**src/rtl/trace_step_assembler.sv**
```systemverilog
// Assembles 18 x 32-bit loader words into one 560-bit trace step with a
// holding register, length checking against in_last and error counting.
module trace_step_assembler #(
    parameter int CNT_W = 16
) (
    input  logic              clk,
    input  logic              rst,
    input  logic              in_valid,
    output logic              in_ready,
    input  logic [31:0]       in_data,
    input  logic              in_last,
    output logic              step_valid,
    input  logic              step_ready,
    output logic [559:0]      step,
    output logic              frame_err,
    output logic [CNT_W-1:0]  err_count,
    output logic [31:0]       step_count
);

    typedef enum logic {
        FILL,
        RESYNC
    } state_t;

    localparam logic [4:0] LAST_IDX = 5'd17;

    state_t            state, state_next;
    logic [4:0]        idx, idx_next;
    logic [16:0][31:0] fill_buf;
    logic              accept;
    logic              take;
    logic              load;
    logic              err_event;

    // Only the final word can stall: it needs the output register to be free.
    assign in_ready = (state == RESYNC) ||
                      !(idx == LAST_IDX && step_valid && !step_ready);
    assign accept   = in_valid && in_ready;
    assign take     = step_valid && step_ready;

    // NOTE: every output of this block gets a default first, so no path
    // through the case can leave one unassigned and infer a latch.
    always_comb begin
        state_next = state;
        idx_next   = idx;
        load       = 1'b0;
        err_event  = 1'b0;
        case (state)
            FILL: begin
                if (accept) begin
                    if (idx == LAST_IDX) begin
                        idx_next = 5'd0;
                        if (in_last) begin
                            load = 1'b1;
                        end else begin
                            err_event  = 1'b1;
                            state_next = RESYNC;
                        end
                    end else if (in_last) begin
                        idx_next  = 5'd0;
                        err_event = 1'b1;
                    end else begin
                        idx_next = idx + 5'd1;
                    end
                end
            end
            RESYNC: begin
                idx_next = 5'd0;
                if (accept && in_last) begin
                    state_next = FILL;
                end
            end
            default: begin
                state_next = FILL;
                idx_next   = 5'd0;
            end
        endcase
    end

    // NOTE: sequential state uses non-blocking assignments so every register
    // samples the pre-edge values regardless of statement order.
    always_ff @(posedge clk or posedge rst) begin
        if (rst) begin
            state <= FILL;
            idx   <= 5'd0;
        end else begin
            state <= state_next;
            idx   <= idx_next;
        end
    end

    // NOTE: the fill buffer and step register are reset explicitly because
    // the cleared step is visible on the port straight after reset.
    always_ff @(posedge clk or posedge rst) begin
        if (rst) begin
            fill_buf   <= '0;
            step       <= '0;
            step_valid <= 1'b0;
            frame_err  <= 1'b0;
            err_count  <= '0;
            step_count <= '0;
        end else begin
            if (accept && state == FILL && idx != LAST_IDX) begin
                fill_buf[idx] <= in_data;
            end

            if (load) begin
                step       <= {in_data[15:0], fill_buf};
                step_valid <= 1'b1;
            end else if (take) begin
                step_valid <= 1'b0;
            end

            if (take) begin
                step_count <= step_count + 32'd1;
            end

            frame_err <= err_event;
            if (err_event && err_count != '1) begin
                err_count <= err_count + CNT_W'(1);
            end
        end
    end

endmodule

```
**config.mk**
```make
export PLATFORM = asap7
export DESIGN_NAME = trace_step_assembler
export DESIGN_NICKNAME = d
export VERILOG_FILES = /design/src/rtl/trace_step_assembler.sv
export SDC_FILE = /design/constraint.sdc
export NUM_CORES = 2
export LEC_CHECK = 0
export BUFFER_PORTS_ARGS = -buffer_cell BUFx2_ASAP7_75t_R
export CORE_MARGIN = 1
export CORE_UTILIZATION = 50
export CORNER = WC
export DETAILED_ROUTE_END_ITERATION = 8
export PLACE_DENSITY = 0.72
export SLEW_MARGIN = 30
export SYNTH_ARGS = -nofsm -noshare
export SYNTH_HDL_FRONTEND = slang
export SYNTH_SLANG_ARGS = --single-unit
```
**constraint.sdc**
```tcl
# times in ps, capacitances in fF
create_clock -name clk -period 17940 [get_ports clk]
set_input_delay 897 -clock clk [delete_from_list [all_inputs] [get_ports clk]]
set_output_delay 897 -clock clk [all_outputs]
set_load 0.5 [all_outputs]
```
==> flow_summary.json <==
{
  "cts_setup_buffers": 0,
  "clock_skew_ps": 18.2,
  "synth.area.top_cells": "DFFASRHQNx1 (61%), OA21x2 (16%), NAND2x1 (14%)",
  "slew_viol_final": 0,
  "die_width_um": 39.9,
  "yosysSeqAreaShare_pct": 61.3,
  "use_m2_pct": 31.4,
  "cp.required_ps": 17043,
  "syn_avg_cell_area_um2": 0.161,
  "synth_seq_cells": 1160,
  "overflow": 0,
  "synth_top_area_share_pct": 61.3,
  "dieArea_um2": 1590,
  "slew-limit-headroom_pct": 1.93,
  "dr.pass1.iters": 4,
  "end_kind": "output pin",
  "ys_types": 23,
  "clk_pin_slew_worst_paths_ps": 29,
  "areaGrowthSynthToFinish_pct": 18.8,
  "grt.total_usage_pct": 11.8,
  "min_path_cells": 1,
  "vias": 46700,
  "max_stage_delay_ps": 70,
  "postSynthCellCount": 4458,
  "cts_root_buf": "BUFx8",
  "synth.most_common_cell": "DFFASRHQNx1",
  "cp-startpoint": "step_ready",
  "synth_top_area_cell": "DFFASRHQNx1",
  "hp-start": "err_count[14]$_DFFE_PP0P_",
  "worstSetupStartpointType": "input port",
  "grt_first_pass_wirelength_um": 23700,
  "ys_warn_count": 1,
  "nets": 6191,
  "preCtsSetupSlack_ps": 16007,
  "synth_commonest_cells": "DFFASRHQNx1 (1,160), NAND2x1 (1,124), OA21x2 (1,107), INVx1 (619), BUFx2 (250)",
  "hpwl_um": 10800,
  "p_per_area_nw_per_um2": 143,
  "hold_path_class": "reg -> reg",
  "postSynth.asyncResetShare_pct": 100,
  "cts.sinks": 1160,
  "start_util_pct": 50.6,
  "critPathKind": "in -> out",
  "rows": 139,
  "worstRegToRegCells": 12,
  "use_m3_pct": 21.5,
  "cts_hold_buf": 0,
  "finalSetupViolations": 0,
  "period_needed_ps": 1933,
  "first_global_vias": 39700,
  "max_freq_mhz": 517,
  "numCtsBuffers": 61,
  "fillers": 7117,
  "tns_ps": 0,
  "path_max_fanout": 4,
  "drt-total-wl_um": 16000,
  "outcome": "finished, final reports clean",
  "ctsLongestPathBuffers": 3,
  "routabilityCongestion": 0.576,
  "grt_start_max_net_pins": 96,
  "routedWlPerCell_um": 2.44,
  "setup_ws_ps": 16007,
  "htree_levels": 2,
  "cts_tree": "done",
  "clk_latency_ps": 162,
  "timing.final.hold_violations": 0,
  "regToRegStartpoint": "idx[1]$_DFFE_PP0P_",
  "drive_gt1_share_pct": 32.9,
  "cp.arrival_ps": 1036,
  "diodes": 0,
  "viasPerCell": 7.13,
  "drt-initial-drc-count": 1264,
  "use_m4_pct": 4.08,
  "core_area_um2": 1420,
  "drc_errors": 0,
  "cts_resized": 0,
  "ant_nets": 0,
  "crit_chain": "BUFx2, OR4x1, BUFx2",
  "io_pins": 648,
  "cp_slowest_cell": "OR4x1",
  "grt_setup_unrepaired": "false",
  "synth_flop_cell": "DFFASRHQNx1",
  "critical_path.most_common_cell": "BUFx2",
  "worst_pin_slew_ps": 314,
  "maxCapViolations": 0,
  "io_buffer_count": 647,
  "syn_area_um2": 717,
  "fin_crit_sh_pct": 10.8,
  "grt_busiest_layer": "M2",
  "die_y_um": 39.9,
  "p_leak_uw": 9.64,
  "ir_worst_vdd_mv": 0.0939
}
## metrics by stage
step	total power, uW	cell area, um^2	instances	hold slack (ps)	util (%)
after detailed placement	78.0	813	6391	87.2	57.3
final	122	852	6552	76.3	60.1
after global placement	77.6	810	6378	85.7	57.1
after CTS	121	839	6504	78.3	59.1
after global routing	125	852	6552	81.6	60.1
after floorplan	78.4	768	5617	83.7	-
## worst max-delay path, delay by kind of cell
kind	cells	cell delay [ps]
buf+inv	2	68
simple gates	1	70
## kinds of logic (layout without fill, tap and decap cells)
group,Yosys count,after routing,synth area share [%]
AO/OA/AOI/OAI,1132,1132,16.1
XOR/XNOR,36,36,0.807
buffers and inverters,908,1495,6.79
flip-flops,1160,1160,61.3
other,1,1160,0.00610
AND/OR/NAND/NOR,1221,1221,15.0
## cell type report
cell class / instances / area, um^2 / share of cell area [%]
sequential: 1160 / 440 / 51.6
tie: 1160 / 50.7 / 5.95
tap: 348 / 10.1 / 1.19
multi-input combinational: 2389 / 229 / 26.9
inverter: 620 / 27.2 / 3.19
timing repair buffer: 762 / 69.5 / 8.16
clock buffer: 93 / 24.4 / 2.86
clock inverter: 20 / 1.75 / 0.205
## final timing paths
| kind | end | slack [ps] |
|---|---|---|
| max in group asynchronous | fill_buf[355]$_DFFE_PP0P_ | 16459 |
| hold reg to reg | err_count[15]$_DFFE_PP0P_ | 76 |
| setup reg to reg | step[96]$_DFFE_PP0P_ | 16951 |
| min in group asynchronous | fill_buf[147]$_DFFE_PP0P_ | 755 |
| setup / recovery | in_ready | 16007 |
| hold / removal | err_count[15]$_DFFE_PP0P_ | 76 |
## flip-flops by register name, summed over array words and instances, names as in the netlist
signal and cells:
state 1, frame_err 1, idx 5, err_count 16, step_count 32, step_valid 1, fill_buf 544, step 560
## metal layers
layer	routed length [um]	part of all wire [%]	up-vias
M1	-	-	16000
M2	5760	36	26700
M3	7170	45	3651
M4	2600	16	437
M5	472	3.0	0
M6	0	0	0
M7	0	0	-
## where the power goes
part	switching [uW]	internal, uW
Sequential	4.14	50.9
Clock	20.5	22.8
Combinational	6.70	7.15
## cell usage in the layout (no fill, tap or decap), drive strengths merged, types with 12 or more instances in the layout
master	instances
BUF	855
INV	640
OA21	1107
AND2	14
NOR2	14
OR4	27
TIEHI	1160
AO21	12
XNOR2	36
NAND2	1124
DFFASRHQN	1160
OR3	20
No activity file was read; power rests on OpenSTA's default activity.
